===== src/rtl/branch_sched_pkg.sv =====
// branch_sched_pkg: shared types and helpers for the branch update scheduler
package branch_sched_pkg;
  localparam int MAX_DATA_WIDTH = 64;
  typedef enum logic [1:0] {IDLE, ISSUE, COOLDOWN} state_t;
  typedef struct packed {
    logic cond;
    logic taken;
    logic [MAX_DATA_WIDTH-1:0] pc;
    logic [MAX_DATA_WIDTH-1:0] target;
  } entry_t;
  function automatic int cool_w(input int tl);
    return (tl > 2) ? $clog2(tl) : 1;
  endfunction
endpackage


===== src/rtl/branch_update_fifo.sv =====
// branch_update_fifo: synchronous FIFO of resolved-branch entries
module branch_update_fifo
  import branch_sched_pkg::*;
#(
  parameter int DEPTH = 4
) (
  input  logic                     clk,
  input  logic                     rst,
  input  logic                     push,
  input  entry_t                   din,
  input  logic                     pop,
  output entry_t                   dout,
  output logic                     full,
  output logic                     empty,
  output logic [$clog2(DEPTH):0]   count
);
  localparam int AW = $clog2(DEPTH);
  entry_t mem [DEPTH];
  logic [AW-1:0] wptr, rptr;
  logic do_push, do_pop;
  assign full    = count == DEPTH[AW:0];
  assign empty   = count == '0;
  assign do_push = push && !full;
  assign do_pop  = pop && !empty;
  assign dout    = mem[rptr];
  always_ff @(posedge clk) begin
    if (rst) begin
      wptr  <= '0;
      rptr  <= '0;
      count <= '0;
    end else begin
      if (do_push) mem[wptr] <= din;
      wptr  <= wptr + AW'(do_push);
      rptr  <= rptr + AW'(do_pop);
      count <= count + (AW+1)'(do_push) - (AW+1)'(do_pop);
    end
  end
endmodule


===== src/rtl/branch_update_scheduler.sv =====
// branch_update_scheduler: queues resolved branches and issues spaced predictor/BTB update pulses
module branch_update_scheduler
  import branch_sched_pkg::*;
#(
  parameter int DATA_WIDTH    = 32,
  parameter int QUEUE_DEPTH   = 4,
  parameter int TRAIN_LATENCY = 2
) (
  input  logic                           clk,
  input  logic                           rst,
  input  logic                           in_valid,
  output logic                           in_ready,
  input  logic                           in_cond,
  input  logic                           in_taken,
  input  logic [DATA_WIDTH-1:0]          in_pc,
  input  logic [DATA_WIDTH-1:0]          in_target,
  output logic                           update_predictor,
  output logic                           update_btb,
  output logic                           actually_taken,
  output logic [DATA_WIDTH-1:0]          resolved_pc,
  output logic [DATA_WIDTH-1:0]          resolved_pc_target,
  output logic [$clog2(QUEUE_DEPTH):0]   queue_count,
  output logic                           idle
);
  localparam int CW = cool_w(TRAIN_LATENCY);
  entry_t head, din;
  logic full, empty, pop, push;
  state_t state_q, state_d;
  logic [CW-1:0] cool_q, cool_d;
  assign in_ready = !rst && !full;
  // Not-taken non-conditional records are consumed but need no update
  assign push = in_valid && in_ready && (in_cond || in_taken);
  assign din  = '{cond: in_cond, taken: in_taken,
                  pc: MAX_DATA_WIDTH'(in_pc), target: MAX_DATA_WIDTH'(in_target)};
  assign idle = empty && state_q == IDLE;
  branch_update_fifo #(.DEPTH(QUEUE_DEPTH)) u_fifo (
    .clk(clk), .rst(rst), .push(push), .din(din), .pop(pop),
    .dout(head), .full(full), .empty(empty), .count(queue_count)
  );
  always_comb begin
    pop     = 1'b0;
    state_d = state_q;
    cool_d  = cool_q;
    case (state_q)
      IDLE: begin
        pop     = !empty;
        state_d = empty ? IDLE : ISSUE;
      end
      ISSUE: begin
        if (TRAIN_LATENCY == 1) begin
          pop     = !empty;
          state_d = empty ? IDLE : ISSUE;
        end else begin
          cool_d  = CW'(TRAIN_LATENCY - 2);
          state_d = COOLDOWN;
        end
      end
      COOLDOWN: begin
        if (cool_q != '0) cool_d = cool_q - CW'(1);
        else begin
          pop     = !empty;
          state_d = empty ? IDLE : ISSUE;
        end
      end
      default: state_d = IDLE;
    endcase
  end
  always_ff @(posedge clk) begin
    if (rst) begin
      state_q            <= IDLE;
      cool_q             <= '0;
      update_predictor   <= 1'b0;
      update_btb         <= 1'b0;
      actually_taken     <= 1'b0;
      resolved_pc        <= '0;
      resolved_pc_target <= '0;
    end else begin
      state_q          <= state_d;
      cool_q           <= cool_d;
      update_predictor <= pop && head.cond;
      update_btb       <= pop && head.taken;
      if (pop) begin
        actually_taken     <= head.taken;
        resolved_pc        <= DATA_WIDTH'(head.pc);
        resolved_pc_target <= DATA_WIDTH'(head.target);
      end
    end
  end
endmodule


===== config.mk =====
export PLATFORM = ihp-sg13g2
export DESIGN_NAME = branch_update_scheduler
export DESIGN_NICKNAME = d
export VERILOG_FILES = /design/src/rtl/branch_sched_pkg.sv /design/src/rtl/branch_update_fifo.sv /design/src/rtl/branch_update_scheduler.sv
export SDC_FILE = /design/constraint.sdc
export NUM_CORES = 1
export LEC_CHECK = 0
export BUFFER_PORTS_ARGS = -buffer_cell sg13g2_buf_2
export CAP_MARGIN = 20
export CORE_MARGIN = 24
export CORE_UTILIZATION = 40
export CTS_CLUSTER_SIZE = 4
export DETAILED_ROUTE_END_ITERATION = 12
export GPL_TIMING_DRIVEN = 0
export SLEW_MARGIN = 15
export SYNTH_ARGS = -nofsm -noshare
export SYNTH_HDL_FRONTEND = slang
export SYNTH_SLANG_ARGS = --single-unit

===== constraint.sdc =====
create_clock -name clk -period 1.55 [get_ports clk]
set_input_delay 0.31 -clock clk [delete_from_list [all_inputs] [get_ports clk]]
set_output_delay 0.31 -clock clk [all_outputs]
set_load 0.01 [all_outputs]

==> results of run 1 <==
[metal layers]
metal | up-vias | global-route usage, % | wire, um
Metal1 | 4681 | - | -
Metal2 | 3892 | 16.61 | 27070
Metal3 | 34 | 11.88 | 23240
Metal4 | 0 | 0 | 307
Metal5 | - | 0 | 0
[final cells by class]
type	instances	area, um^2	share of cell area [%]
sequential	340	16660	45.01
clock buffer	113	5104	13.79
buffer	71	1390	3.754
multi-input combinational	505	9188	24.82
timing repair buffer	203	2159	5.832
inverter	9	48.99	0.1323
tie	340	2468	6.666
[power by group]
| group | internal (mW) | switching, mW |
|---|---|---|
| sequential | 13.9 | 0.481 |
| combinational | 1.56 | 0.837 |
| clock | 10.5 | 3.66 |
[placed cells by master, fill, tap and decap left out, types with 4 or more instances in the layout]
| cell | n |
|---|---|
| buf_1 | 37 |
| inv_1 | 9 |
| dfrbpq_1 | 337 |
| buf_4 | 33 |
| mux4_1 | 66 |
| buf_16 | 129 |
| a21o_1 | 67 |
| buf_8 | 24 |
| and2_1 | 66 |
| a21oi_1 | 5 |
| tiehi | 340 |
| xnor2_1 | 4 |
| nor3_1 | 6 |
| buf_2 | 164 |
| nor2_1 | 9 |
| mux2_1 | 265 |
[through the flow]
step | worst slack [ns] | cell area, um^2 | util, %
after floorplan | 0.3069 | 29750 | -
after global placement | 0.1325 | 31000 | 46.18
after detailed placement | -0.6314 | 31420 | 46.81
after CTS | 0.003293 | 36840 | 54.88
after global routing | 0.0003386 | 37020 | 55.16
final | 0.09257 | 37020 | 55.16
[how the worst min path moves through the flow]
| stage | to | start | cells past startpoint |
|---|---|---|---|
| finish | u_fifo.mem[3][64] | in_taken | 2 |
| global route | u_fifo.mem[1][15] | in_target[15] | 2 |
| CTS | u_fifo.mem[1][15] | in_target[15] | 2 |
| detailed placement | state_q[1] | state_q[1] | 1 |
| global placement | state_q[1] | state_q[1] | 1 |
| floorplan | state_q[1] | state_q[1] | 1 |
[cell families after synthesis]
| kind of cell | count (synthesis) | synth area share (%) |
|---|---|---|
| other | 1 | 0.02659 |
| AOI/OAI and AO/OA | 76 | 3.464 |
| xor gates and xnor gates | 4 | 0.2127 |
| muxes | 331 | 26.83 |
| buffers and inverters | 81 | 5.305 |
| and+or+nand+nor | 94 | 3.131 |
| DFF | 340 | 61.03 |
[registers in the layout (all words and copies together), names as in the netlist, 2 cells and up]
signal,flops
u_fifo.mem,264
resolved_pc_target,32
state_q,2
resolved_pc,32
u_fifo.rptr,2
u_fifo.count,3
u_fifo.wptr,2
[timing repair]
item,4_1_cts,5_1_grt
resized for setup,73,20
setup buffers,3,5
endpoints found under the hold margin,0,0
setup endpoints to repair,219,194
hold buffers,0,0
pin swaps,4,6
==> metrics.yaml, run 1 <==
die:
  nWellTaps: 0
  die_w_um: 309.2
  boundaryPins: 141
  start_util_pct: 40.66
  die-area_um2: 95610
  rows: 68
  die_y_um: 309.2
  placeableCoreArea_um2: 67120
worst_setup_path:
  r2r_slack_ns: 0.09
  start_kind: "register"
  critical_path.max_fanout: 8
  cp-endpoint: "resolved_pc_target[6]"
  r2r_end: "resolved_pc_target[6]"
  cp.buffers_inverters: 3
  crit_arrival_ns: 1.75
  crit_path_end_kind: "register"
  max_stage_delay_ns: 0.38
  required_ns: 1.84
  worstSetupPathDepth: 6
  crit_path_frequent_cell: "buf_2"
  crit_chain: "buf_2 -> buf_2 -> buf_1 -> mux4_1 -> and2_1 -> a21o_1"
  startpoint: "u_fifo.rptr[0]"
  crit_slowest_cell: "buf_1"
  path_delay_family: "buffers and inverters"
  crit_type: "reg2reg"
  r2r_cells: 6
  rr_startpoint: "u_fifo.rptr[0]"
clock_tree:
  clockBufferDepth: 3
  cts_root_buf: "buf_8"
  cts.sinks: 340
  h-tree-depth: 4
  cts_tree: "done"
  cts_buffers: 102
  clkLatencyLatePin_ns: 0.41
  cts.clk_slew.worst_paths_ns: 0.02
sta:
  drv_slew: 0
  layout_min_cycle_time_ns: 1.457
  tightest_slew_ns: 0.4522
  drv_fanout: 1
  tns_ns: 0
  max_slew_margin_pct: 81.96
  fin_crit_sh_pct: 94.03
  max_freq_mhz: 686.1
  rsz0062_at_grt: "false"
  holdWs_ns: 0.1105
  finalHoldViolCount: 0
  setup_viol: 0
  fin_skew_ns: 0.005718
logic_synthesis:
  syn_inst: 927
  yosysTopAreaCell: "dfrbpq_1"
  yosys_register_bits: 340
  dominantRegCellSynth: "dfrbpq_1"
  ys_types: 26
  yosys.area.top_type_share_pct: 61.03
  yosysSeqAreaShare_pct: 61.03
  synth_area_leaders: "dfrbpq_1 61%, mux2_1 18%, mux4_1 9.2%"
  netlist_top_cells_count: "340 x dfrbpq_1, 265 x mux2_1, 67 x a21o_1, 66 x and2_1, 66 x mux4_1"
  ys.warnings.count: 1
  yosysMostFrequentCell: "dfrbpq_1"
  syn_area_per_cell_um2: 29.44
  synth_area_um2: 27290
power_and_ir_drop:
  power_density_nw_per_um2: 834.6
  power.leakage_nw: 2227
  irDropWorstVdd_mv: 10.89
  total_power_mw: 30.89
route:
  num_vias: 8607
  dr.pass1.iters: 4
  wl_per_cell_um: 32.01
  via_per_inst: 5.444
  route.detailed.drc: 0
  drt_iter0_markers: 281
  drt_wl_total_um: 50610
  ant_nets: 0
final_layout:
  syn_to_final_growth_pct: 35.64
  fillers: 3330
  final_nets: 1641
  fin_cells: 1581
  drive_above_1_share_pct: 22.52
  num_antenna_cells: 0
global_routing:
  grt_pass1_vias: 9910
  grt_usage_pct: 7.010
  antenna_found_initial: 0
  grt_start_max_net_pins: 17
  overflow: 0
  grt_pass1_wl_um: 75410
placement:
  numPortBuffers: 137
  gp_congestion: 0.4972
  place_inst: 1461
  dp_hpwl_um: 37360
run_status:
  status: "finished, violations left"
  violations: "fanout limit"
flow_run:
  max-cap-violations: 0
min_path:
  hold_class: "in2reg"
Power figures use the tool's default switching activity.
==> inputs of run 2 (changes only) <==
- CORE_UTILIZATION: 40 -> 45
- PLACE_DENSITY: unset -> 0.65
==> metrics.yaml, run 2 (synthesis gave the netlist of run 1 again) <==
global_routing:
  grt_usage_pct: 7.508
  overflow: 0
  grt_start_max_net_pins: 17
  grt_pass1_wl_um: 73790
  antenna_found_initial: 0
  grt_pass1_vias: 9781
worst_setup_path:
  crit_arrival_ns: 1.77
  required_ns: 1.84
  rr_startpoint: "u_fifo.rptr[0]"
  crit_path_end_kind: "register"
  max_stage_delay_ns: 0.38
  crit_chain: "buf_2 -> buf_2 -> buf_1 -> mux4_1 -> and2_1 -> a21o_1"
  crit_type: "reg2reg"
  critical_path.max_fanout: 8
  crit_slowest_cell: "buf_1"
  r2r_slack_ns: 0.06
  start_kind: "register"
  r2r_end: "resolved_pc_target[28]"
  crit_path_frequent_cell: "buf_2"
  r2r_cells: 6
  path_delay_family: "buffers and inverters"
  cp.buffers_inverters: 3
sta:
  max_freq_mhz: 672.3
  drv_fanout: 1
  max_slew_margin_pct: 81.75
  fin_skew_ns: 0.006324
  holdWs_ns: 0.1186
  rsz0062_at_grt: "false"
  drv_slew: 0
  setup_viol: 0
  finalHoldViolCount: 0
  tightest_slew_ns: 0.4576
  layout_min_cycle_time_ns: 1.487
  fin_crit_sh_pct: 95.97
die:
  die_w_um: 294.3
  die-area_um2: 86590
  placeableCoreArea_um2: 59570
  die_y_um: 294.3
  start_util_pct: 45.82
  rows: 64
  boundaryPins: 141
  nWellTaps: 0
clock_tree:
  cts_root_buf: "buf_8"
  cts.clk_slew.worst_paths_ns: 0.02
  cts_buffers: 102
  clkLatencyLatePin_ns: 0.40
  clockBufferDepth: 3
  ctsHoldBuffers: 0
  h-tree-depth: 4
  cts.sinks: 340
  cts_tree: "done"
final_layout:
  syn_to_final_growth_pct: 35.84
  area.sequential_um2: 16660
  fillers: 2715
  final_nets: 1640
  largest-register: "u_fifo.mem"
  largest_reg_flops: 264
  final_common_cell: "tiehi"
  multi_input_area_um2: 9188
  final_cell_mix: "340 x tiehi, 337 x dfrbpq_1, 265 x mux2_1"
  drive_above_1_share_pct: 22.28
  largestRegisters: "u_fifo.mem: 264 flops, resolved_pc: 32 flops, resolved_pc_target: 32 flops"
  num_antenna_cells: 0
min_path:
  hold_path_depth: 2
  hold_class: "in2reg"
  min_from: "in_cond"
  min_to: "u_fifo.mem[2][65]"
power_and_ir_drop:
  total_power_mw: 30.87
  power_density_nw_per_um2: 832.6
  irDropWorstVdd_mv: 8.313
  power.leakage_nw: 1756
run_status:
  status: "finished, violations left"
  violations: "fanout limit"
route:
  via_per_inst: 5.425
  drt_wl_total_um: 49240
  route.detailed.drc: 0
  metal2Wirelength_um: 26810
  wl_per_cell_um: 31.16
  ant_nets: 0
  metal4_length_um: 237
  wl_metal3_um: 22190
  dr.pass1.iters: 4
  num_vias: 8571
  drt_iter0_markers: 262
placement:
  numPortBuffers: 137
  gp_congestion: 0.4834
  dp_hpwl_um: 36030
flow_run:
  max-cap-violations: 0
[run 2: changes by cell type in the layout (fill, tap and decap cells not counted)]
cell / previous run / this run
buf_8: 24 / 17
buf_4: 33 / 31
buf_16: 129 / 134
buf_1: 37 / 40
[run 2: cell type report]
cell class / count / area share (%)
Multi-Input combinational cell: 505 / 24.78
Timing Repair Buffer: 203 / 5.917
Clock buffer: 113 / 13.77
Buffer: 70 / 3.803
Inverter: 9 / 0.1321
Tie cell: 340 / 6.656
Sequential cell: 340 / 44.94
[run 2: repair_timing]
action | CTS | global route
pin swaps | 0 | 3
gates resized for setup | 60 | 30
cloned | 0 | 0
setup buffers | 1 | 7
endpoints found under the setup margin | 218 | 229
[run 2: per-layer routing]
metal	part of all wire, %	up-vias	global-route usage (%)
Metal3	45	29	12.39
Metal5	0	-	0
Metal4	0.48	0	0.004986
Metal1	-	4697	-
Metal2	54	3845	18.21
[run 2: stage by stage]
stage                     setup WS [ns]  cell area [um^2]  std cells  util [%]  TNS, ns
after floorplan                  0.3069             29750       1266         -        0
after global placement           0.1581             31000       1403     52.03        0
after detailed placement        -0.5905             31420       1461     52.74   -84.91
after CTS                     0.0001816             36740       1575     61.67        0
after global routing           0.003676             37070       1580     62.24        0
final                           0.06251             37070       1580     62.24        0
[run 2: worst max-delay path by stage]
| stage | startpoint | endpoint | slack [ns] | cells past startpoint |
|---|---|---|---|---|
| finish | u_fifo.rptr[0] | resolved_pc_target[28] | 0.06 | 6 |
| global route | u_fifo.rptr[0] | resolved_pc[25] | 0.004 | 8 |
| CTS | u_fifo.count[0] | u_fifo.mem[3][55] | 0.0002 | 11 |
| detailed placement | rst | u_fifo.mem[0][55] | -0.59 | 11 |
| global placement | in_taken | u_fifo.mem[1][38] | 0.16 | 9 |
| floorplan | rst | u_fifo.mem[3][25] | 0.31 | 9 |
[run 2: worst reg2reg max path, delay by kind of cell, from the launching register on]
| family | cells | stage delay, ns |
|---|---|---|
| flops | 1 | 0.17 |
| compound gates | 1 | 0.10 |
| simple gates | 1 | 0.10 |
| mux | 1 | 0.33 |
| buf+inv | 3 | 0.68 |
[run 2: report_power, final]
group	switching [mW]	internal (mW)	total [mW]
Clock	3.66	10.5	14.1
Sequential	0.477	13.9	14.4
Combinational	0.819	1.55	2.37
Total	4.96	25.9	30.9
==> inputs of run 3 (changes only) <==
- CORE_MARGIN: 24 -> 30
==> metrics.yaml, run 3 (synthesis gave the netlist of run 1 again) <==
run_status:
  status: "finished, violations left"
  violations: "fanout limit"
die:
  die_y_um: 306.3
  die-area_um2: 93800
  rows: 65
  start_util_pct: 45.20
  nWellTaps: 0
  boundaryPins: 141
  placeableCoreArea_um2: 60380
  die_w_um: 306.3
final_layout:
  drive_above_1_share_pct: 22.58
  fin_cells: 1581
  largest-register: "u_fifo.mem"
  num_antenna_cells: 0
  final_nets: 1641
  final_common_cell: "tiehi"
  largest_reg_flops: 264
  final_cell_mix: "340 x tiehi, 337 x dfrbpq_1, 265 x mux2_1"
  largestRegisters: "u_fifo.mem: 264 flops, resolved_pc: 32 flops, resolved_pc_target: 32 flops"
  stdcell_area_um2: 36970
  syn_to_final_growth_pct: 35.47
sta:
  fin_crit_sh_pct: 92.19
  rsz0062_at_grt: "false"
  max_slew_margin_pct: 87.18
  holdWs_ns: 0.1098
  finalHoldViolCount: 0
  tightest_slew_ns: 0.3215
  drv_slew: 0
  fin_ws_ns: 0.1211
  max_freq_mhz: 699.8
  fin_skew_ns: 0.008806
  drv_fanout: 1
  setup_viol: 0
  layout_min_cycle_time_ns: 1.429
power_and_ir_drop:
  power.leakage_nw: 1814
  power_density_nw_per_um2: 835.7
  total_power_mw: 30.90
  irDropWorstVdd_mv: 14.29
flow_run:
  max-cap-violations: 0
placement:
  pre_cts_ws_ns: -0.6096
  dpl-instance-area_um2: 31420
  dp_hpwl_um: 37780
  numPortBuffers: 137
  place_inst: 1461
  gp_congestion: 0.5263
route:
  dr.pass1.iters: 6
  drt_iter0_markers: 310
  route.detailed.drc: 0
  drt_wl_total_um: 51110
  via_per_inst: 5.454
  wl_per_cell_um: 32.33
  ant_nets: 0
  num_vias: 8623
min_path:
  hold_class: "in2reg"
worst_setup_path:
  required_ns: 1.83
  crit_path_end_kind: "register"
  crit_arrival_ns: 1.71
  critical_path.max_fanout: 8
  crit_slowest_cell: "dfrbpq_2"
  crit_chain: "nor2_2 -> a221oi_1 -> buf_2 -> nand3b_1 -> buf_4 -> buf_16 -> buf_8 -> buf_16 -> buf_4 -> mux2_1"
  max_stage_delay_ns: 0.22
  start_kind: "register"
  crit_type: "reg2reg"
global_routing:
  grt_pass1_wl_um: 76360
  grt_pass1_vias: 9917
  grt_start_max_net_pins: 17
  overflow: 0
  antenna_found_initial: 0
  grt_usage_pct: 7.215
clock_tree:
  cts.sinks: 340
  h-tree-depth: 4
  cts_root_buf: "buf_8"
  cts.clk_slew.worst_paths_ns: 0.02
  cts_buffers: 102
  cts_tree: "done"
  clockBufferDepth: 3
  clkLatencyLatePin_ns: 0.41
[run 3: layout make-up]
class,instances,area [um^2]
Clock buffer,113,5104
Multi-Input combinational cell,505,9192
Timing Repair Buffer,204,2132
Sequential cell,340,16660
Buffer,70,1368
Fill cell,2758,23410
Tie cell,340,2468
Inverter,9,48.99
[run 3: timing repair]
action	CTS	global route
resized for setup	68	27
hold buffers	0	0
setup buffers	4	5
cloned	0	0
endpoints found under the setup margin	216	228
pin swaps	3	2
[run 3: worst max-delay path, delay by kind of cell, from the launching register on]
family / cells / cell delay [ns]
flops: 1 / 0.22
compound gates: 1 / 0.16
simple gates: 2 / 0.16
buf+inv: 6 / 0.64
mux: 1 / 0.14
[run 3: stage by stage]
| step | utilization [%] | setup TNS [ns] |
|---|---|---|
| floorplan | - | 0 |
| global placement | 51.33 | 0 |
| detailed placement | 52.03 | -88.67 |
| CTS | 60.95 | 0 |
| global route | 61.23 | 0 |
| finish | 61.23 | 0 |
[run 3: worst paths after layout]
path / startpoint / end / slack [ns] / cells after the start
worst max-delay path: u_fifo.count[0] / u_fifo.mem[2][44] / 0.12 / 10
worst min-delay path: in_cond / u_fifo.mem[3][65] / 0.11 / 2
worst max register to register: u_fifo.count[0] / u_fifo.mem[2][44] / 0.12 / 10
worst min register to register: state_q[1] / state_q[1] / 0.26 / 1
[run 3: report_power, final]
part | switching (mW) | internal, mW
combinational | 0.832 | 1.56
sequential | 0.481 | 13.9
clock | 3.66 | 10.5
[run 3: per-layer routing]
| metal | vias to the layer above | track usage (%) | routed length, um |
|---|---|---|---|
| Metal3 | 50 | 11.99 | 22890 |
| Metal1 | 4708 | - | - |
| Metal5 | - | 0 | 0 |
| Metal4 | 0 | 0.07302 | 294 |
| Metal2 | 3865 | 17.29 | 27930 |
